===== src/rtl/mem_bus_pkg.sv =====
// Shared types and constants for the external memory port arbiter.
// Request/response bundles for the IBus/DBus side, AXI channel bundles for the
// SoC master side, and the read/write channel FSM state encodings.
package mem_bus_pkg;

    localparam logic [2:0] AXI_SIZE_WORD  = 3'b010;
    localparam logic [1:0] AXI_BURST_INCR = 2'b01;

    // len is AXI-style: number of beats minus one.
    typedef struct packed {
        logic        req;
        logic [31:0] addr;
        logic [7:0]  len;
    } rd_req_t;

    typedef struct packed {
        logic        gnt;
        logic        rvalid;
        logic        rlast;
        logic [31:0] rdata;
    } rd_resp_t;

    typedef struct packed {
        logic        req;
        logic [31:0] addr;
        logic [7:0]  len;
        logic [31:0] wdata;
        logic [3:0]  wstrb;
    } wr_req_t;

    typedef struct packed {
        logic gnt;
        logic wready;
        logic done;
    } wr_resp_t;

    typedef struct packed {
        logic        valid;
        logic [31:0] addr;
        logic [7:0]  len;
        logic [2:0]  size;
        logic [1:0]  burst;
    } axi_ar_t;

    typedef struct packed {
        logic        valid;
        logic [31:0] addr;
        logic [7:0]  len;
        logic [2:0]  size;
        logic [1:0]  burst;
    } axi_aw_t;

    typedef struct packed {
        logic        valid;
        logic [31:0] data;
        logic        last;
        logic [1:0]  resp;
    } axi_r_t;

    typedef struct packed {
        logic        valid;
        logic [31:0] data;
        logic [3:0]  strb;
        logic        last;
    } axi_w_t;

    typedef enum logic [1:0] {
        RIdle,
        RAddr,
        RData
    } rd_state_e;

    typedef enum logic [1:0] {
        WIdle,
        WAddr,
        WData,
        WResp
    } wr_state_e;

    typedef enum logic {
        OwnerIcache,
        OwnerDcache
    } rd_owner_e;

    // Line index of an address: drop the in-line byte offset.
    function automatic logic [31:0] line_of(input logic [31:0] addr,
                                            input int unsigned offset_w);
        return addr >> offset_w;
    endfunction

endpackage


===== src/rtl/mem_rd_arbiter.sv =====
// Read-channel arbiter: decides which cache read path owns the next AR burst.
// DCache has priority; after STARVE_LIMIT consecutive DCache grants with the
// ICache waiting, the ICache gets the next grant. A DCache read that targets
// the line of the in-flight write is not eligible.
// Ports:
//   clk, reset      clock, async active-low reset
//   arb_en_i        read channel is idle and may accept a new burst
//   ibus_req_i      ICache read request
//   dbus_req_i      DCache read request
//   dbus_addr_i     DCache read address (for the write-line compare)
//   wline_valid_i   a write burst is in flight
//   wline_i         line index of the in-flight write
//   grant_o         a requester wins this cycle
//   winner_o        which requester wins (valid with grant_o)
module mem_rd_arbiter
    import mem_bus_pkg::*;
#(
    parameter int unsigned STARVE_LIMIT  = 4,
    parameter int unsigned LINE_OFFSET_W = 4
) (
    input  logic        clk,
    input  logic        reset,
    input  logic        arb_en_i,
    input  logic        ibus_req_i,
    input  logic        dbus_req_i,
    input  logic [31:0] dbus_addr_i,
    input  logic        wline_valid_i,
    input  logic [31:0] wline_i,
    output logic        grant_o,
    output rd_owner_e   winner_o
);

    localparam int unsigned CntW = (STARVE_LIMIT > 0) ? $clog2(STARVE_LIMIT + 1) : 1;
    localparam logic [CntW-1:0] Limit = CntW'(STARVE_LIMIT);

    logic [CntW-1:0] starve_cnt_q, starve_cnt_d;
    logic            dbus_elig;
    logic            ibus_elig;
    logic            icache_turn;

    assign dbus_elig   = dbus_req_i &&
                         !(wline_valid_i && (line_of(dbus_addr_i, LINE_OFFSET_W) == wline_i));
    assign ibus_elig   = ibus_req_i;
    assign icache_turn = ibus_elig && (starve_cnt_q == Limit);

    always_comb begin
        grant_o  = 1'b0;
        winner_o = OwnerIcache;
        if (arb_en_i) begin
            if (dbus_elig && !icache_turn) begin
                grant_o  = 1'b1;
                winner_o = OwnerDcache;
            end else if (ibus_elig) begin
                grant_o  = 1'b1;
                winner_o = OwnerIcache;
            end
        end
    end

    // Counts DCache grants that overtook a waiting ICache request.
    always_comb begin
        starve_cnt_d = starve_cnt_q;
        if (!ibus_req_i) begin
            starve_cnt_d = '0;
        end else if (grant_o && (winner_o == OwnerIcache)) begin
            starve_cnt_d = '0;
        end else if (grant_o && (winner_o == OwnerDcache) && (starve_cnt_q != Limit)) begin
            starve_cnt_d = starve_cnt_q + CntW'(1);
        end
    end

    always_ff @(posedge clk or negedge reset) begin
        if (!reset) begin
            starve_cnt_q <= '0;
        end else begin
            starve_cnt_q <= starve_cnt_d;
        end
    end

endmodule


===== src/rtl/mem_bus_arbiter.sv =====
// Shares the single AXI master port between the ICache read path, the DCache
// read path and the DCache write path. Read and write channels are owned by
// independent FSMs that run concurrently; a DCache read to the line of the
// in-flight write is held off until that write completes.
// Ports:
//   clk, reset                 clock, async active-low reset
//   ibus_rd_i / ibus_rd_o      ICache read request / grant + read data
//   dbus_rd_i / dbus_rd_o      DCache read request / grant + read data
//   dbus_wr_i / dbus_wr_o      DCache write request + data / grant, wready, done
//   ar_o, arready_i            AXI read address channel
//   r_i, rready_o              AXI read data channel
//   aw_o, awready_i            AXI write address channel
//   w_o, wready_i              AXI write data channel
//   bvalid_i, bready_o         AXI write response channel
module mem_bus_arbiter
    import mem_bus_pkg::*;
#(
    parameter int unsigned STARVE_LIMIT  = 4,
    parameter int unsigned LINE_OFFSET_W = 4
) (
    input  logic     clk,
    input  logic     reset,
    input  rd_req_t  ibus_rd_i,
    output rd_resp_t ibus_rd_o,
    input  rd_req_t  dbus_rd_i,
    output rd_resp_t dbus_rd_o,
    input  wr_req_t  dbus_wr_i,
    output wr_resp_t dbus_wr_o,
    output axi_ar_t  ar_o,
    input  logic     arready_i,
    input  axi_r_t   r_i,
    output logic     rready_o,
    output axi_aw_t  aw_o,
    input  logic     awready_i,
    output axi_w_t   w_o,
    input  logic     wready_i,
    input  logic     bvalid_i,
    output logic     bready_o
);

    // Read channel state
    rd_state_e   rd_state_q, rd_state_d;
    rd_owner_e   rd_owner_q, rd_owner_d;
    logic [31:0] rd_addr_q, rd_addr_d;
    logic [7:0]  rd_len_q, rd_len_d;
    logic        ibus_gnt_q, ibus_gnt_d;
    logic        dbus_gnt_q, dbus_gnt_d;

    // Write channel state
    wr_state_e   wr_state_q, wr_state_d;
    logic [31:0] wr_addr_q, wr_addr_d;
    logic [7:0]  wr_len_q, wr_len_d;
    logic [7:0]  wr_beat_q, wr_beat_d;
    logic        wr_gnt_q, wr_gnt_d;
    logic        wr_done_q, wr_done_d;
    logic        wline_valid_q, wline_valid_d;
    logic [31:0] wline_q, wline_d;

    logic        arb_grant;
    rd_owner_e   arb_winner;

    // The bus-error response is reserved and not acted on.
    logic        unused_rresp;
    assign unused_rresp = ^r_i.resp;

    mem_rd_arbiter #(
        .STARVE_LIMIT  (STARVE_LIMIT),
        .LINE_OFFSET_W (LINE_OFFSET_W)
    ) u_rd_arb (
        .clk           (clk),
        .reset         (reset),
        .arb_en_i      (rd_state_q == RIdle),
        .ibus_req_i    (ibus_rd_i.req),
        .dbus_req_i    (dbus_rd_i.req),
        .dbus_addr_i   (dbus_rd_i.addr),
        .wline_valid_i (wline_valid_q),
        .wline_i       (wline_q),
        .grant_o       (arb_grant),
        .winner_o      (arb_winner)
    );

    // Read FSM next state
    always_comb begin
        rd_state_d = rd_state_q;
        rd_owner_d = rd_owner_q;
        rd_addr_d  = rd_addr_q;
        rd_len_d   = rd_len_q;
        ibus_gnt_d = 1'b0;
        dbus_gnt_d = 1'b0;
        unique case (rd_state_q)
            RIdle: begin
                if (arb_grant) begin
                    rd_owner_d = arb_winner;
                    if (arb_winner == OwnerDcache) begin
                        rd_addr_d  = dbus_rd_i.addr;
                        rd_len_d   = dbus_rd_i.len;
                        dbus_gnt_d = 1'b1;
                    end else begin
                        rd_addr_d  = ibus_rd_i.addr;
                        rd_len_d   = ibus_rd_i.len;
                        ibus_gnt_d = 1'b1;
                    end
                    rd_state_d = RAddr;
                end
            end
            RAddr: begin
                if (arready_i) begin
                    rd_state_d = RData;
                end
            end
            RData: begin
                if (r_i.valid && r_i.last) begin
                    rd_state_d = RIdle;
                end
            end
            default: rd_state_d = RIdle;
        endcase
    end

    // Read channel outputs; read data is steered to the owner in the same cycle.
    always_comb begin
        ar_o      = '0;
        rready_o  = 1'b0;
        ibus_rd_o = '0;
        dbus_rd_o = '0;
        ibus_rd_o.gnt = ibus_gnt_q;
        dbus_rd_o.gnt = dbus_gnt_q;
        if (rd_state_q == RAddr) begin
            ar_o.valid = 1'b1;
            ar_o.addr  = rd_addr_q;
            ar_o.len   = rd_len_q;
            ar_o.size  = AXI_SIZE_WORD;
            ar_o.burst = AXI_BURST_INCR;
        end
        if (rd_state_q == RData) begin
            rready_o = 1'b1;
            if (r_i.valid) begin
                if (rd_owner_q == OwnerDcache) begin
                    dbus_rd_o.rvalid = 1'b1;
                    dbus_rd_o.rdata  = r_i.data;
                    dbus_rd_o.rlast  = r_i.last;
                end else begin
                    ibus_rd_o.rvalid = 1'b1;
                    ibus_rd_o.rdata  = r_i.data;
                    ibus_rd_o.rlast  = r_i.last;
                end
            end
        end
    end

    // Write FSM next state
    always_comb begin
        wr_state_d    = wr_state_q;
        wr_addr_d     = wr_addr_q;
        wr_len_d      = wr_len_q;
        wr_beat_d     = wr_beat_q;
        wr_gnt_d      = 1'b0;
        wr_done_d     = 1'b0;
        wline_valid_d = wline_valid_q;
        wline_d       = wline_q;
        unique case (wr_state_q)
            WIdle: begin
                if (dbus_wr_i.req) begin
                    wr_gnt_d      = 1'b1;
                    wr_addr_d     = dbus_wr_i.addr;
                    wr_len_d      = dbus_wr_i.len;
                    wr_beat_d     = '0;
                    wline_valid_d = 1'b1;
                    wline_d       = line_of(dbus_wr_i.addr, LINE_OFFSET_W);
                    wr_state_d    = WAddr;
                end
            end
            WAddr: begin
                if (awready_i) begin
                    wr_state_d = WData;
                end
            end
            WData: begin
                if (wready_i) begin
                    if (wr_beat_q == wr_len_q) begin
                        wr_state_d = WResp;
                    end else begin
                        wr_beat_d = wr_beat_q + 8'd1;
                    end
                end
            end
            WResp: begin
                if (bvalid_i) begin
                    wr_done_d     = 1'b1;
                    wline_valid_d = 1'b0;
                    wr_state_d    = WIdle;
                end
            end
            default: wr_state_d = WIdle;
        endcase
    end

    // Write channel outputs; write data is taken straight from the DCache.
    always_comb begin
        aw_o      = '0;
        w_o       = '0;
        bready_o  = 1'b0;
        dbus_wr_o = '0;
        dbus_wr_o.gnt  = wr_gnt_q;
        dbus_wr_o.done = wr_done_q;
        if (wr_state_q == WAddr) begin
            aw_o.valid = 1'b1;
            aw_o.addr  = wr_addr_q;
            aw_o.len   = wr_len_q;
            aw_o.size  = AXI_SIZE_WORD;
            aw_o.burst = AXI_BURST_INCR;
        end
        if (wr_state_q == WData) begin
            w_o.valid        = 1'b1;
            w_o.data         = dbus_wr_i.wdata;
            w_o.strb         = dbus_wr_i.wstrb;
            w_o.last         = (wr_beat_q == wr_len_q);
            dbus_wr_o.wready = wready_i;
        end
        if (wr_state_q == WResp) begin
            bready_o = 1'b1;
        end
    end

    always_ff @(posedge clk or negedge reset) begin
        if (!reset) begin
            rd_state_q    <= RIdle;
            rd_owner_q    <= OwnerIcache;
            rd_addr_q     <= '0;
            rd_len_q      <= '0;
            ibus_gnt_q    <= 1'b0;
            dbus_gnt_q    <= 1'b0;
            wr_state_q    <= WIdle;
            wr_addr_q     <= '0;
            wr_len_q      <= '0;
            wr_beat_q     <= '0;
            wr_gnt_q      <= 1'b0;
            wr_done_q     <= 1'b0;
            wline_valid_q <= 1'b0;
            wline_q       <= '0;
        end else begin
            rd_state_q    <= rd_state_d;
            rd_owner_q    <= rd_owner_d;
            rd_addr_q     <= rd_addr_d;
            rd_len_q      <= rd_len_d;
            ibus_gnt_q    <= ibus_gnt_d;
            dbus_gnt_q    <= dbus_gnt_d;
            wr_state_q    <= wr_state_d;
            wr_addr_q     <= wr_addr_d;
            wr_len_q      <= wr_len_d;
            wr_beat_q     <= wr_beat_d;
            wr_gnt_q      <= wr_gnt_d;
            wr_done_q     <= wr_done_d;
            wline_valid_q <= wline_valid_d;
            wline_q       <= wline_d;
        end
    end

endmodule


===== config.mk =====
export PLATFORM = ihp-sg13g2
export DESIGN_NAME = mem_bus_arbiter
export DESIGN_NICKNAME = d
export VERILOG_FILES = /design/src/rtl/mem_bus_pkg.sv /design/src/rtl/mem_rd_arbiter.sv /design/src/rtl/mem_bus_arbiter.sv
export SDC_FILE = /design/constraint.sdc
export NUM_CORES = 1
export LEC_CHECK = 0
export BUFFER_PORTS_ARGS = -buffer_cell sg13g2_buf_2
export CAP_MARGIN = 20
export CORE_MARGIN = 20
export CORE_UTILIZATION = 28
export DETAILED_ROUTE_END_ITERATION = 8
export PLACE_DENSITY = 0.65
export SLEW_MARGIN = 20
export SYNTH_ARGS = -nofsm -noshare
export SYNTH_HDL_FRONTEND = slang
export SYNTH_HIERARCHICAL = 1
export SYNTH_SLANG_ARGS = --single-unit

===== constraint.sdc =====
create_clock -name clk -period 2.4 [get_ports clk]
set_clock_uncertainty 0.05 [all_clocks]
set_input_delay 0.48 -clock clk [delete_from_list [all_inputs] [get_ports clk]]
set_output_delay 0.48 -clock clk [all_outputs]
set_load 0.01 [all_outputs]

===== ihp-sg13g2_excerpts/config.mk =====
# From ihp-sg13g2/config.mk (excerpt)
# A value set with ?= is a default, which the design's own settings replace.
export DONT_USE_CELLS += \
sg13g2_lgcp_1 \
sg13g2_sighold \
sg13g2_slgcp_1 \
sg13g2_dfrbp_2
export IO_PLACER_V ?= Metal2
export IO_PLACER_H ?= Metal3
export CORE_MARGIN ?= 17.5
export PLACE_DENSITY ?= 0.65
export MIN_ROUTING_LAYER    ?= Metal2
export MAX_ROUTING_LAYER    ?= Metal5

===== ihp-sg13g2_excerpts/tech.lef =====
# From ihp-sg13g2/lef/sg13g2_tech.lef (excerpt)
LAYER Metal2
  TYPE ROUTING ;
  DIRECTION VERTICAL ;
  PITCH 0.48 ;
  WIDTH 0.20 ;
END Metal2
LAYER Metal3
  TYPE ROUTING ;
  DIRECTION HORIZONTAL ;
  PITCH 0.42 ;
  WIDTH 0.20 ;
END Metal3
LAYER Metal4
  TYPE ROUTING ;
  DIRECTION VERTICAL ;
  PITCH 0.48 ;
  WIDTH 0.20 ;
END Metal4
LAYER Metal5
  TYPE ROUTING ;
  DIRECTION HORIZONTAL ;
  PITCH 0.42 ;
  WIDTH 0.20 ;
END Metal5
# From ihp-sg13g2/lef/sg13g2_stdcell.lef (excerpt)
SITE CoreSite
  CLASS CORE ;
  SIZE 0.48 BY 3.78 ;
END CoreSite

===== ihp-sg13g2_excerpts/setRC.tcl =====
# From ihp-sg13g2/setRC.tcl (excerpt)
# Resistance in kohm and capacitance in pF, per um of wire. Final timing uses extracted values instead.
set_layer_rc -layer Metal2 -resistance 2.53519E-03 -capacitance 1.69121E-04
set_layer_rc -layer Metal3 -resistance 1.54329E-03 -capacitance 1.82832E-04
set_layer_rc -layer Metal4 -resistance 6.31424E-04 -capacitance 1.66454E-04
set_layer_rc -layer Metal5 -resistance 6.84051E-04 -capacitance 8.57431E-05
set_wire_rc -signal -resistance 2.07259E-03 -capacitance 1.73072E-04
set_wire_rc -clock -resistance 2.48603E-03 -capacitance 1.44812E-04

===== ihp-sg13g2_excerpts/cells.lib =====
/* An excerpt, not the whole library; the values are those that the flow read. Cells: for some kinds
   of gate, the type with the most instances after synthesis (run 1). Some cells of the worst setup
   path after layout (run 1) are included. Some of that path's arcs have their delay table, in full.
   The other tables are samples, cut to their first index points. Everything else is left out. */
/* ihp-sg13g2/lib/sg13g2_stdcell_typ_1p20V_25C.lib */
library (sg13g2_stdcell_typ_1p20V_25C) {
  delay_model : table_lookup;
  capacitive_load_unit (1,pf);
  leakage_power_unit : "1pW";
  time_unit : "1ns";
  voltage_unit : "1V";
  nom_temperature : 25;
  nom_voltage : 1.2;
  operating_conditions (sg13g2_stdcell_typ_1p20V_25C) {
    process : 1;
    temperature : 25;
    voltage : 1.2;
  }
  power_lut_template (POWER_7x7ds1) {
    variable_1 : input_transition_time;
    variable_2 : total_output_net_capacitance;
  }
  lu_table_template (TIMING_DELAY_7x7ds1) {
    variable_1 : input_net_transition;
    variable_2 : total_output_net_capacitance;
  }
  power_lut_template (passive_POWER_7x1ds1) {
    variable_1 : input_transition_time;
  }
  cell (sg13g2_and2_1) {
    area : 9.072;
    cell_leakage_power : 137.61;
    pin (X) {
      direction : "output";
      function : "(A*B)";
      max_capacitance : 0.3;
      timing () {
        related_pin : "B";
        timing_sense : positive_unate;
        timing_type : combinational;
        cell_rise (TIMING_DELAY_7x7ds1) {
          index_1 ("0.0186, 0.0966, 0.174, 0.3294, 0.6408, 1.263, 2.5074");
          index_2 ("0.001, 0.0234, 0.039, 0.0648, 0.108, 0.18, 0.3");
          values ( \
            "0.0708644, 0.139707, 0.183297, 0.254913, 0.374553, 0.573992, 0.906072", \
            "0.101782, 0.171414, 0.21506, 0.286705, 0.406499, 0.60576, 0.938076", \
            "0.12286, 0.19369, 0.237393, 0.309169, 0.428788, 0.628273, 0.960245", \
            "0.153264, 0.226618, 0.270243, 0.341977, 0.461873, 0.661303, 0.993491", \
            "0.194895, 0.275986, 0.319144, 0.390797, 0.510158, 0.709518, 1.04161", \
            "0.249501, 0.343695, 0.388548, 0.460117, 0.57928, 0.778562, 1.11102", \
            "0.321032, 0.436225, 0.485923, 0.559083, 0.679413, 0.879465, 1.2122" \
          );
        }
      }
      internal_power () {
        related_pin : "B";
        rise_power (POWER_7x7ds1) {
          index_1 ("0.0186, 0.0966");
          index_2 ("0.001, 0.0234, 0.039");
          values ( \
            "0.00794628, 0.00835555, 0.00835794", \
            "0.00769558, 0.00806195, 0.00815991" \
          );
        }
      }
    }
    pin (A) {
      direction : "input";
      capacitance : 0.00254256;
    }
    pin (B) {
      direction : "input";
      capacitance : 0.00253612;
    }
  }
  cell (sg13g2_dfrbpq_1) {
    area : 48.9888;
    cell_leakage_power : 510.516;
    pin (Q) {
      direction : "output";
      function : "IQ";
      max_capacitance : 0.3;
    }
    pin (CLK) {
      direction : "input";
      capacitance : 0.00276968;
      internal_power () {
        rise_power (passive_POWER_7x1ds1) {
          index_1 ("0.0186, 0.0966, 0.174");
          values ( \
            "0.0110468, 0.0106605, 0.0106869" \
          );
        }
      }
    }
    pin (D) {
      direction : "input";
      capacitance : 0.00141962;
    }
    pin (RESET_B) {
      direction : "input";
      capacitance : 0.00508666;
    }
    ff (IQ,IQN) {
      clear : "RESET_B'";
      clocked_on : "CLK";
      next_state : "D";
    }
  }
  cell (sg13g2_nand2_1) {
    area : 7.2576;
    cell_leakage_power : 81.2456;
    pin (Y) {
      direction : "output";
      function : "!(A*B)";
      max_capacitance : 0.3;
    }
    pin (A) {
      direction : "input";
      capacitance : 0.00288593;
    }
    pin (B) {
      direction : "input";
      capacitance : 0.00297812;
    }
  }
  cell (sg13g2_nor2b_1) {
    area : 9.072;
    pin (Y) {
      direction : "output";
      function : "!(A+!B_N)";
      max_capacitance : 0.3;
      timing () {
        related_pin : "B_N";
        timing_sense : positive_unate;
        timing_type : combinational;
        cell_rise (TIMING_DELAY_7x7ds1) {
          index_1 ("0.0186, 0.0966, 0.174, 0.3294, 0.6408, 1.263, 2.5074");
          index_2 ("0.001, 0.0234, 0.039, 0.0648, 0.108, 0.18, 0.3");
          values ( \
            "0.0718906, 0.203199, 0.292994, 0.441362, 0.689935, 1.10338, 1.79305", \
            "0.105429, 0.236985, 0.327056, 0.475574, 0.724119, 1.13847, 1.82787", \
            "0.126989, 0.258726, 0.348764, 0.49739, 0.746092, 1.15988, 1.85035", \
            "0.15766, 0.290193, 0.380441, 0.529099, 0.777586, 1.19165, 1.88131", \
            "0.199678, 0.335331, 0.425212, 0.574097, 0.822785, 1.23694, 1.92687", \
            "0.257633, 0.399417, 0.489182, 0.638048, 0.887326, 1.3009, 1.99071", \
            "0.33249, 0.488753, 0.578974, 0.728364, 0.977157, 1.39116, 2.08124" \
          );
        }
      }
    }
    pin (A) {
      direction : "input";
      capacitance : 0.00292348;
    }
    pin (B_N) {
      direction : "input";
      capacitance : 0.00226593;
    }
  }
  cell (sg13g2_o21ai_1) {
    area : 9.072;
    cell_leakage_power : 126.64;
    pin (Y) {
      direction : "output";
      function : "!((A1+A2)*B1)";
      max_capacitance : 0.3;
    }
    pin (A1) {
      direction : "input";
      capacitance : 0.00337155;
    }
    pin (A2) {
      direction : "input";
      capacitance : 0.0033406;
    }
    pin (B1) {
      direction : "input";
      capacitance : 0.00320963;
    }
  }
}

# After elaboration in Yosys (flattened, before gate mapping)
# Index checks and enable logic that the tools add are counted.
# totals
ff_bits,129
latch_bits,0
ram_bits,0
rom_bits,0
in_bits,201
out_inout_bits,205
memories,0
# op_classes
n_addsub,2
multipliers,0
div_mod_pow,0
magnitude_cmp,0
n_eq_ne,19
shifts,0
muxes,49
bitwise_logic,1
reduce_logical,20
# ops
cell,n
$mux W34,6
$mux W46,2
$mux W38,1
$mux W32,1
$mux W8,4
$eq A28 B28 Y1,1
$mux W1,20
$ne A2 B2 Y1 const B,9
$mux W2,8
$pmux W8 S2,1
$mux W3,3
$add A8 B1 Y8 const B,1
$eq A8 B8 Y1,1
$logic_and A1 B1 Y1,8
$pmux W2 S4,1
$eq A2 B2 Y1 const B,3
$pmux W2 S3,1
$reduce_and A3 Y1,2
$reduce_and A5 Y1,1
$eq A2 B1 Y1 const B,2
$logic_not A2 Y1,2
$reduce_and A2 Y1,2
$reduce_and A4 Y1,1
$reduce_bool A2 Y1,2
other kinds (7),8

# Longest topological paths before layout
# Gate-level depths: netlist (run 1).
# logic_depth
ltp_word,12
depth_mapped,10
mapped_depth_nobuf,8

# Cells and area by module
# Netlist (run 1), hierarchy kept.
# modules_own_cells
module,n_inst,cells_each,area_each_um2
mem_bus_arbiter,1,637,10006.4
mem_rd_arbiter,1,69,914.5

# Worst setup path after synthesis (run 1)
# OpenSTA, ideal clock, no wires.
# synth_timing
path_type,input -> register
startpoint,input dbus_rd_i[37] in the netlist's numbering
endpoint,register rd_addr_q[18]
arrival_time_ns,1.656
required_time_ns,2.222
slack_ns,0.565
path_stages,10
cell_sequence,xor2_1 -> nor4_1 -> nand4_1 -> nor4_2 -> nor3_1 -> buf_1 -> inv_1 -> buf_1 -> a21oi_1 -> o21ai_1
# synth_via
elab_chain_len,8
word_cells_on_any_way,11
# synth_lines
element,line,rtl
start: declaration,mem_bus_arbiter.sv:25,"input rd_req_t dbus_rd_i,"
$eq A28 B28 Y1,mem_rd_arbiter.sv:42,"!(wline_valid_i && (line_of(dbus_addr_i, LINE_OFFSET_W) == wline_i));"
$logic_and A1 B1 Y1,mem_rd_arbiter.sv:42,
$logic_not A1 Y1,mem_rd_arbiter.sv:42,
$logic_and A1 B1 Y1,mem_rd_arbiter.sv:41,assign dbus_elig = dbus_req_i &&
$logic_and A1 B1 Y1,mem_rd_arbiter.sv:50,if (dbus_elig && !icache_turn) begin
$mux W1,mem_rd_arbiter.sv:50,
$mux W1,mem_rd_arbiter.sv:49,if (arb_en_i) begin
named net arb_winner,mem_bus_arbiter.sv:60,rd_owner_e arb_winner;
$mux W32,mem_bus_arbiter.sv:94,if (arb_winner == OwnerDcache) begin
end signal: assignment,mem_bus_arbiter.sv:244,rd_addr_q <= rd_addr_d;
end: declaration,mem_bus_arbiter.sv:44,"logic [31:0] rd_addr_q, rd_addr_d;"
# The timed path passes the listed nets, and every way through them passes these cells.
# A chain may end at the register's enable or synchronous reset.

# Cells and area after synthesis (run 1), for the excerpt's cell types
# synth_cells_by_type
cell_type,n,total_area_um2
and2_1,226,2050.3
dfrbpq_1,101,4947.9
o21ai_1,59,535.2
nand2_1,55,399.2
nor2b_1,9,81.6
types not in the excerpt (27),256,2906.6
total,706,10920.8

# Slew, load and delay along the final worst setup path (run 1)
# Loads are pin plus wire capacitance. Wire resistance can move a delay away from a plain table lookup.
# layout_launch
path_type,register -> output
launch_clock_arrival_ns,0.2944
# layout_arcs
cell_type,arc,edge_in_out,wire_delay_in_ns,input_slew_ns,fanout,output_load_pF,cell_delay_ns,out_arrival_ns
dfrbpq_1,CLK -> Q,rise -> rise,0.0000,0.0291,7,0.0297,0.2440,0.5384
nor2b_1,B_N -> Y,rise -> rise,0.0002,0.1262,5,0.0505,0.4011,0.9397
buf_2,A -> X,rise -> rise,0.0006,0.4226,8,0.0364,0.2288,1.1691
buf_1,A -> X,rise -> rise,0.0002,0.0919,8,0.0327,0.1730,1.3423
and2_1,B -> X,rise -> rise,0.0004,0.1390,1,0.0058,0.1284,1.4712
buf_2,A -> X,rise -> rise,0.0001,0.0386,1,0.0232,0.0996,1.5708
# layout_capture
arrival_time_ns,1.5714
required_time_ns,1.8700
slack_ns,0.2986

==> flow_summary_export.csv, run 1 <==
group,metric,value,unit
clocking,cts-buffers-inserted,17,
clocking,clock_latency,0.30,ns
outcome,violations,"fanout limit",
setup_path,most_repeated_library_cell_on_the_critical_path,"sg13g2_buf_2",
placement,globalplace.congestion,0.6302,
synth,post_synth_instance_area,10920,µm²
global_routing,first_pass_grt_wire_length,51160,µm
setup_path,crit_arrival,1.57,ns
global_routing,grt_use_total,0.08333,
clocking,ctsHoldBuffers,0,
setup_path,critPathMaxStageDelay,0.40,ns
floorplanning,die_width,237.5,µm
timing,timing_worst_slew_pin_value,0.4414,ns
final_layout,final_cell_count_no_fill,1166,
hold_path,hold_depth,2,
drt,drtPass1Iterations,4,
clocking,numClockSinks,101,
final_layout,nets,1358,
drt,detail_route.iter0.violations,243,
setup_path,critical_path_peak_fanout,8,
floorplanning,num_tap_cells,0,
floorplanning,start_util,0.2872,
drt,detail_route.drc_violations,0,
clocking,path_clk_slew,0.03,ns
drt,final_antenna_net_count,0,
synth,synth.avg_cell_area,15.47,µm²
timing,final-max-slew-violation-count,0,
outcome,status,"finished with violations",
global_routing,antenna_found_initial,0,
synth,ys_seq_area_frac,0.4531,
setup_path,ff2ff_setup_slack,0.54,ns
placement,portBuffers,397,
timing,final.setup.worst_slack,0.2986,ns
timing,final.hold.worst_slack,0.2316,ns
setup_path,cp.required,1.87,ns
placement,dp_hpwl,32520,µm
final_layout,flow.area_growth_from_synthesis,44.39,%
setup_path,worstSetupEndpointType,"output port",
placement,inst_count_dp,1138,
final_layout,final_common_cell,"sg13g2_buf_2",
clocking,clock_tree_from_tritoncts,"done",
timing,report.final.setup_viol,0,
setup_path,worstReg2RegStart,"wr_addr_q[21]",
placement,place_ws,0.1633,ns
synth,total_number_of_yosys_warnings,4,
hold_path,type_of_the_worst_min_delay_path,"register to register",
final_layout,leading_cell_types_in_the_layout_fill_and_taps_excluded,"sg13g2_buf_2, sg13g2_and2_1, sg13g2_dfrbpq_1, sg13g2_buf_1, sg13g2_o21ai_1",
floorplanning,placementRows,51,
pwr,p_leak,1.498,µW
floorplanning,chipHeight,237.5,µm
timing,layout_min_cycle_time,2.101,ns
global_routing,grt_overflow,0,
final_layout,share_of_final_layout_standard_cells_stronger_than_drive_strength_1,0.3782,
setup_path,setup.worst_path.start_class,"register",
drt,route.vias.total,6111,
hold_path,start_point_of_the_worst_hold_path,"rd_len_q[6]",
hold_path,hold-path-endpoint,"rd_len_q[6]",
drt,vias_per_cell,5.241,
floorplanning,ios,406,
setup_path,critical_path.slowest_cell,"sg13g2_nor2b_1",
timing,slew_headroom,0.8240,
floorplanning,fp.dieArea,56400,µm²
job,max_cap_violations,0,
synth,syn-instance-count,706,
clocking,longest_clk_path_bufs,2,
setup_path,worstReg2RegEnd,"rd_addr_q[23]",
drt,postRouteWirelength,37130,µm
timing,max_clk_rate,0.4759,GHz
pwr,power_density,529.2,nW/µm²
global_routing,grt_start_max_net_pins,17,
drt,drt-wirelength-per-cell,31.85,µm
timing,grt_setup_unrepaired,"false",
synth,yosysUniqueCellTypes,32,
setup_path,timing_worst_setup_path_type,"register to output port",
pwr,vdd_ir_drop_max,6.792,mV
synth,total_of_flip_flops_plus_latches_after_synthesis,101,
timing,finalHoldViolations,0,
setup_path,r2r.worst_path.cells,12,
floorplanning,core_area,38030,µm²
clocking,cts_resized,0,
timing,fin_tns_setup,0,ns
final_layout,antenna-diode-count,0,
timing,layout_worst_path_cycle_share,0.8756,
clocking,post-cts-setup-buffer-count,0,
global_routing,first_global_vias,6393,
clocking,ctsRootBufferMaster,"sg13g2_buf_8",
timing,drv_fanout,1,
final_layout,final_util,0.4146,
clocking,cts-htree-levels,4,
setup_path,worstPathCellList,"nor2b_1 > buf_2 > buf_1 > and2_1 > buf_2",
## layout make-up
class,instances,area [µm²]
sequential,101,4948
fill,2409,22260
multi-input combinational,530,5374
clock inverter,11,59.88
clock buffer,17,749.3
timing repair buffer,489,4509
tie,10,72.58
inverter,8,56.25
## per-layer routing
metal | share of wire | GRT usage | wire [µm] | vias to the layer above
Metal4 | 0.011 | 0 | 411 | 0
Metal3 | 0.48 | 0.1427 | 17880 | 50
Metal1 | - | - | - | 3268
Metal5 | 0 | 0 | 0 | -
Metal2 | 0.51 | 0.1956 | 18840 | 2793
## stage by stage
step	power, µW	instance area, µm²
3_5_place_dp	6865	14960
3_3_place_gp	6808	14960
5_1_grt	8831	15770
4_1_cts	8426	15770
2_1_floorplan	5380	10990
6_report	8345	15770
## worst max-delay path, delay by kind of cell, from the launching register on
kind,cells,cell delay [ns]
DFF,1,0.24
and+or+nand+nor,2,0.53
buffers and inverters,3,0.50
## worst max path at each step
stage / startpoint / end / slack, ns / cells after the start
2_1_floorplan: dbus_rd_i[37] / rd_addr_q[18] / 0.57 / 10
3_3_place_gp: dbus_rd_i[38] / rd_addr_q[22] / 0.19 / 12
3_5_place_dp: dbus_rd_i[31] / rd_addr_q[5] / 0.16 / 12
4_1_cts: wr_state_q[0] / aw_o[34] / 0.20 / 5
5_1_grt: wr_state_q[0] / aw_o[25] / 0.08 / 5
6_report: wr_state_q[0] / aw_o[34] / 0.30 / 5
## report_power, final
group | switching [µW] | internal (µW) | total [µW]
clock | 520 | 1010 | 1530
sequential | 359 | 3320 | 3680
combinational | 1530 | 1590 | 3130
## state kept, by name, summed over array words and instances, names as in the netlist, 2 cells and up
signal	count
wr_addr_q	32
rd_addr_q	32
u_rd_arb/starve_cnt_q	3
rd_state_q	2
wr_state_q	2
rd_len_q	8
wr_len_q	8
wr_beat_q	8
## cell families after synthesis
family	count (synthesis)	share of synthesized area
and+or+nand+nor	343	0.2824
AOI/OAI and AO/OA	108	0.09071
DFF	101	0.4531
buffers and inverters	74	0.05416
muxes	42	0.06978
xor gates and xnor gates	37	0.04918
other	1	0.0006646
## synth_stat cells, drive strengths merged
library cell  count  area (µm²)
inv               8       56.25
nor2             11       79.83
and4              1       14.52
nand4             9       97.98
xnor2            11       159.7
nand2b            6       54.43
and2            226        2050
nand2            55       399.2
buf              66       535.2
a21oi            47       431.8
xor2             26       377.4
a22oi             1       10.85
nor3              2       18.14
nand3             5       45.36
mux2             42       762.0
o21ai            59       535.2
or2               2       18.14
nor4              7       97.98
and3              3       38.10
dfrbpq          101        4948
a21o              1       12.70
tielo             1       7.258
or3               3       38.10
nor2b            10       94.35
nand3b            3       38.10
Note: power is estimated with default switching activity, not from simulation.
==> inputs of run 2 (changes only) <==
--- a/config.mk
+++ b/config.mk
@@ -14,5 +14,4 @@
 export SLEW_MARGIN = 20
 export SYNTH_ARGS = -nofsm -noshare
 export SYNTH_HDL_FRONTEND = slang
-export SYNTH_HIERARCHICAL = 1
 export SYNTH_SLANG_ARGS = --single-unit
==> flow_summary_export.csv, run 2 <==
group,metric,value,unit
synth,post_synth_instance_area,11000,µm²
clocking,ctsHoldBuffers,0,
clocking,cts_resized,0,
pwr,clock_power_share,0.187,
global_routing,grt_start_max_net_pins,17,
floorplanning,placementRows,51,
setup_path,worstPathCellList,"nor2b_1 > nand2_1 > nor2_1 > buf_1 > buf_1 > and2_1 > buf_2",
pwr,swShare,0.2707,
job,max_cap_violations,0,
timing,slew_headroom,0.8726,
final_layout,final.fill_count,2371,
pwr,power_density,534.1,nW/µm²
global_routing,antenna_found_initial,0,
floorplanning,die_width,238.2,µm
synth,synth_top_area_cell,"sg13g2_dfrbpq_1",
clocking,post-cts-setup-buffer-count,0,
timing,max_clk_rate,0.4828,GHz
final_layout,leading_cell_types_in_the_layout_fill_and_taps_excluded,"sg13g2_buf_2, sg13g2_and2_1, sg13g2_mux2_1, sg13g2_dfrbpq_1, sg13g2_buf_1",
timing,finalHoldViolations,0,
drt,detail_route.drc_violations,0,
floorplanning,num_tap_cells,0,
clocking,path_clk_slew,0.03,ns
pwr,relative_contribution_of_combinational_cells_to_total_power,0.367,
timing,final-max-slew-violation-count,0,
synth,syn-instance-count,611,
drt,drt-wirelength-per-cell,32.95,µm
final_layout,share_of_final_layout_standard_cells_stronger_than_drive_strength_1,0.4129,
drt,route.vias.total,5457,
global_routing,grt_overflow,0,
outcome,violations,"fanout limit",
drt,drtPass1Iterations,4,
setup_path,crit_arrival,1.54,ns
clocking,numClockSinks,101,
global_routing,first_global_vias,5855,
setup_path,critical_path_peak_fanout,8,
floorplanning,ios,406,
drt,detail_route.iter0.violations,154,
clocking,clock_latency,0.30,ns
synth,yosysUniqueCellTypes,35,
synth,total_number_of_yosys_warnings,1,
placement,dp_hpwl,30250,µm
synth,yosys_most_used_dff,"sg13g2_dfrbpq_1",
setup_path,most_repeated_library_cell_on_the_critical_path,"sg13g2_buf_1",
synth,post_synth_most_frequent_cells,"sg13g2_and2_1, sg13g2_mux2_1, sg13g2_dfrbpq_1, sg13g2_buf_1, sg13g2_nand2_1",
global_routing,first_pass_grt_wire_length,49020,µm
setup_path,timing_worst_setup_path_type,"register to output port",
synth,total_of_flip_flops_plus_latches_after_synthesis,101,
final_layout,final_util,0.4042,
final_layout,postLayoutCellArea,15410,µm²
timing,drv_fanout,1,
floorplanning,chipHeight,238.2,µm
floorplanning,core_area,38120,µm²
drt,vias_per_cell,5.168,
setup_path,critical_path.slowest_cell,"sg13g2_nor2_1",
timing,timing_worst_slew_pin_value,0.3195,ns
setup_path,critical_path.top_delay_family,"simple AND/OR/NAND/NOR gates",
timing,layout_worst_path_cycle_share,0.8630,
clocking,ctsRootBufferMaster,"sg13g2_buf_8",
final_layout,top_registers,"rd_addr_q (32), wr_addr_q (32)",
pwr,internal_power_of_the_cells,6001,µW
outcome,status,"finished with violations",
synth,synth.avg_cell_area,18.00,µm²
pwr,vdd_ir_drop_max,7.393,mV
setup_path,critical_path.n_buffers_inverters,3,
clocking,longest_clk_path_bufs,2,
timing,report.final.setup_viol,0,
drt,postRouteWirelength,34790,µm
timing,grt_setup_unrepaired,"false",
timing,layout_min_cycle_time,2.071,ns
clocking,cts-buffers-inserted,17,
setup_path,setup.worst_path.start_class,"register",
synth,most_frequently_used_cell_type_in_the_post_synthesis_netlist,"sg13g2_and2_1",
drt,final_antenna_net_count,0,
clocking,clock_tree_from_tritoncts,"done",
setup_path,cp.required,1.87,ns
global_routing,grt_use_total,0.07919,
timing,fin_tns_setup,0,ns
final_layout,nets,1248,
placement,portBuffers,397,
synth,netlist_top_cells_area,"sg13g2_dfrbpq_1, sg13g2_mux2_1, sg13g2_and2_1",
hold_path,type_of_the_worst_min_delay_path,"register to register",
final_layout,flow.area_growth_from_synthesis,40.10,%
synth,ys_seq_area_frac,0.4499,
setup_path,worstSetupEndpointType,"output port",
floorplanning,start_util,0.2885,
final_layout,antenna-diode-count,0,
placement,placedInstanceArea,14600,µm²
final_layout,final_common_cell,"sg13g2_buf_2",
pwr,pwr-share-seq,0.445,
setup_path,critPathMaxStageDelay,0.21,ns
pwr,p_leak,1.534,µW
synth,synth_top_cell_area_share,0.4499,
clocking,cts-htree-levels,4,
pwr,power.net_switching,2228,µW
floorplanning,fp.dieArea,56740,µm²
placement,globalplace.congestion,0.6864,
## run 2: logic make-up after synthesis
group	after synthesis	synth area share
AND/OR/NAND/NOR	263	0.2192
multiplexers	119	0.1965
flip-flops	101	0.4499
buffers and inverters	65	0.06335
XOR/XNOR	34	0.04487
AO/OA/AOI/OAI	28	0.02556
other	1	0.0006599
## run 2: worst reg2reg max path: cells and delay by family, from the launching register on
kind / cells / stage delay (ns)
mux: 1 / 0.19
xor+xnor: 1 / 0.11
compound gates: 1 / 0.17
flops: 1 / 0.19
buf+inv: 2 / 0.29
simple gates: 4 / 0.79
## run 2: layer usage
metal | vias to the layer above | GRT usage | wire (µm)
Metal3 | 34 | 0.1451 | 17650
Metal4 | 0 | 0 | 247
Metal5 | - | 0 | 0
Metal1 | 2946 | - | -
Metal2 | 2477 | 0.1740 | 16900
## run 2: worst paths after layout
kind	endpoint	from	cells after the start	slack (ns)
setup / recovery	ibus_rd_o[15]	rd_state_q[1]	7	0.33
hold / removal	rd_addr_q[11]	rd_addr_q[11]	1	0.26
setup reg to reg	rd_len_q[6]	wr_addr_q[18]	9	0.49
hold reg to reg	rd_addr_q[11]	rd_addr_q[11]	1	0.26
max in group asynchronous	wr_addr_q[4]	reset	4	1.22
min in group asynchronous	wr_addr_q[24]	reset	1	0.38
## run 2: power groups by stage
stage	logic [µW]	clock network [µW]	registers [µW]
after floorplan	2000	0	3570
after global placement	3040	0	3690
after detailed placement	3070	0	3700
after CTS	3080	1580	3680
after global routing	3310	1640	3750
final	3020	1540	3670
## run 2: through the flow
stage                     instances  hold slack [ns]  worst slack (ns)  total power (µW)
after floorplan                 616           0.2422            0.6113              5570
after global placement         1028           0.2576            0.1216              6731
after detailed placement       1028           0.2586            0.1019              6766
after CTS                      1056           0.2679            0.2873              8336
after global routing           1056           0.2757            0.1199              8698
final                          1056           0.2640            0.3288              8230
## run 2: cell type report
type / count / area [µm²] / area share
clock buffers: 17 / 749.3 / 0.04863
clock inverters: 11 / 59.88 / 0.003886
repair buffers: 468 / 4211 / 0.2733
tie cells: 6 / 43.55 / 0.002826
inverters: 9 / 50.80 / 0.003297
multi-input cells: 444 / 5347 / 0.3470
flip-flops and latches: 101 / 4948 / 0.3211
==> inputs of run 3 (changes only) <==
==> constraint.sdc (replaced) <==
create_clock -name clk -period 2.4 [get_ports clk]
set_clock_uncertainty 0.05 [all_clocks]
set_input_delay 0.36 -clock clk [delete_from_list [all_inputs] [get_ports clk]]
set_output_delay 0.36 -clock clk [all_outputs]
set_load 0.01 [all_outputs]
==> flow_summary_export.csv, run 3 (synthesis gave the netlist of run 2 again) <==
group,metric,value,unit
outcome,status,"finished with violations",
outcome,violations,"fanout limit",
timing,layout_worst_path_cycle_share,0.8245,
drt,detail_route.iter0.violations,197,
hold_path,type_of_the_worst_min_delay_path,"input port to register",
timing,timing_worst_slew_pin_value,0.4640,ns
timing,fin_tns_setup,0,ns
clocking,ctsHoldBuffers,0,
clocking,cts_resized,0,
timing,final.setup.worst_slack,0.4211,ns
global_routing,first_pass_grt_wire_length,49870,µm
setup_path,critical_path_peak_fanout,8,
clocking,path_clk_slew,0.03,ns
pwr,power_density,535.2,nW/µm²
drt,final_antenna_net_count,0,
timing,grt_setup_unrepaired,"false",
floorplanning,die_width,238.2,µm
drt,drtPass1Iterations,4,
setup_path,most_repeated_library_cell_on_the_critical_path,"sg13g2_buf_1",
floorplanning,ios,406,
pwr,vdd_ir_drop_max,5.195,mV
floorplanning,placementRows,51,
clocking,numClockSinks,101,
global_routing,first_global_vias,5970,
timing,final-max-slew-violation-count,0,
setup_path,timing_worst_setup_path_type,"register to output port",
drt,detail_route.drc_violations,0,
pwr,internal_power_of_the_cells,5956,µW
setup_path,critical_path.slowest_cell,"sg13g2_dfrbpq_1",
pwr,pwr-share-seq,0.448,
clocking,longest_clk_path_bufs,2,
final_layout,flow.area_growth_from_synthesis,39.28,%
pwr,swShare,0.2734,
placement,portBuffers,397,
clocking,ctsRootBufferMaster,"sg13g2_buf_8",
placement,dp_hpwl,30190,µm
setup_path,critPathMaxStageDelay,0.20,ns
global_routing,antenna_found_initial,0,
final_layout,leading_cell_types_in_the_layout_fill_and_taps_excluded,"sg13g2_buf_2, sg13g2_and2_1, sg13g2_mux2_1, sg13g2_dfrbpq_1, sg13g2_buf_1",
timing,slew_headroom,0.8150,
floorplanning,num_tap_cells,0,
clocking,clock_latency,0.31,ns
setup_path,setup.worst_path.start_class,"register",
floorplanning,start_util,0.2885,
floorplanning,core_area,38120,µm²
final_layout,share_of_final_layout_standard_cells_stronger_than_drive_strength_1,0.4131,
setup_path,crit_arrival,1.57,ns
final_layout,antenna-diode-count,0,
drt,detail_route.wirelength.metal2,17040,µm
drt,routed-wl-metal4,315,µm
setup_path,worstPathCellList,"nor2b_1 > nand2_1 > nor2_1 > buf_1 > buf_1 > and2_1 > buf_2",
global_routing,grt_use_total,0.08040,
setup_path,critical_path.n_buffers_inverters,3,
clocking,cts-buffers-inserted,17,
timing,report.final.setup_viol,0,
timing,layout_min_cycle_time,1.979,ns
final_layout,nets,1245,
timing,finalHoldViolations,0,
floorplanning,fp.dieArea,56740,µm²
job,max_cap_violations,0,
drt,drt-wirelength-per-cell,33.41,µm
drt,route.vias.total,5487,
final_layout,final_common_cell,"sg13g2_buf_2",
floorplanning,chipHeight,238.2,µm
drt,vias_per_cell,5.211,
setup_path,worstSetupEndpointType,"output port",
timing,max_clk_rate,0.5053,GHz
clocking,cts-htree-levels,4,
setup_path,critical_path.top_delay_family,"simple AND/OR/NAND/NOR gates",
global_routing,grt_start_max_net_pins,17,
final_layout,top_registers,"rd_addr_q (32), wr_addr_q (32)",
clocking,clock_tree_from_tritoncts,"done",
global_routing,grt_overflow,0,
placement,place_ws,0.2125,ns
pwr,power.net_switching,2242,µW
drt,wl_metal3,17820,µm
placement,globalplace.congestion,0.6861,
timing,drv_fanout,1,
clocking,post-cts-setup-buffer-count,0,
pwr,relative_contribution_of_combinational_cells_to_total_power,0.362,
drt,postRouteWirelength,35180,µm
setup_path,cp.required,1.99,ns
pwr,p_leak,1.535,µW
pwr,clock_power_share,0.190,
==> run 3: changes by cell type in the layout (fill, tap and decap cells not counted) <==
cell	before	now
sg13g2_buf_4	0	1
sg13g2_buf_8	6	1
sg13g2_buf_2	404	407
sg13g2_buf_1	59	57
==> run 3: layout make-up <==
cell class | count | area, µm²
repair buffers | 465 | 4121
clock inverters | 11 | 59.88
multi-input cells | 444 | 5347
clock buffers | 17 | 749.3
tie cells | 6 | 43.55
inverters | 9 | 50.80
flip-flops and latches | 101 | 4948
fillers | 2376 | 22810
==> run 3: metrics by stage <==
step           cells  power (µW)  hold slack [ns]  utilization  area (µm²)
6_report        1053        8199           0.1501       0.4018       15320
5_1_grt         1053        8673          0.05837       0.4018       15320
4_1_cts         1053        8298           0.1444       0.4018       15320
3_5_place_dp    1025        6715           0.2593       0.3806       14510
3_3_place_gp    1025        6681           0.2574       0.3806       14510
2_1_floorplan    616        5570           0.2422            -       11040
==> run 3: per-layer routing <==
layer | vias to the layer above | GRT usage | share of wire
Metal1 | 2944 | - | -
Metal2 | 2504 | 0.1772 | 0.48
Metal3 | 39 | 0.1469 | 0.51
Metal4 | 0 | 0 | 0.0090
Metal5 | - | 0 | 0
==> run 3: worst paths after layout <==
| kind | startpoint | endpoint | slack (ns) | cells after the start |
|---|---|---|---|---|
| worst max-delay path | rd_state_q[1] | ibus_rd_o[27] | 0.42 | 7 |
| worst min-delay path | arready_i | rd_state_q[0] | 0.15 | 2 |
| worst max register to register | wr_addr_q[27] | rd_addr_q[5] | 0.52 | 9 |
| worst min register to register | rd_addr_q[16] | rd_addr_q[16] | 0.26 | 1 |
| max in group asynchronous | reset | rd_addr_q[4] | 1.42 | 4 |
| min in group asynchronous | reset | wr_beat_q[5] | 0.28 | 1 |
==> run 3: power by group through the flow <==
stage / logic, µW / clock network, µW / registers (µW)
after floorplan: 2000 / 0 / 3570
after global placement: 2990 / 0 / 3700
after detailed placement: 3010 / 0 / 3710
after CTS: 3030 / 1580 / 3690
after global routing: 3260 / 1660 / 3750
final: 2970 / 1550 / 3670
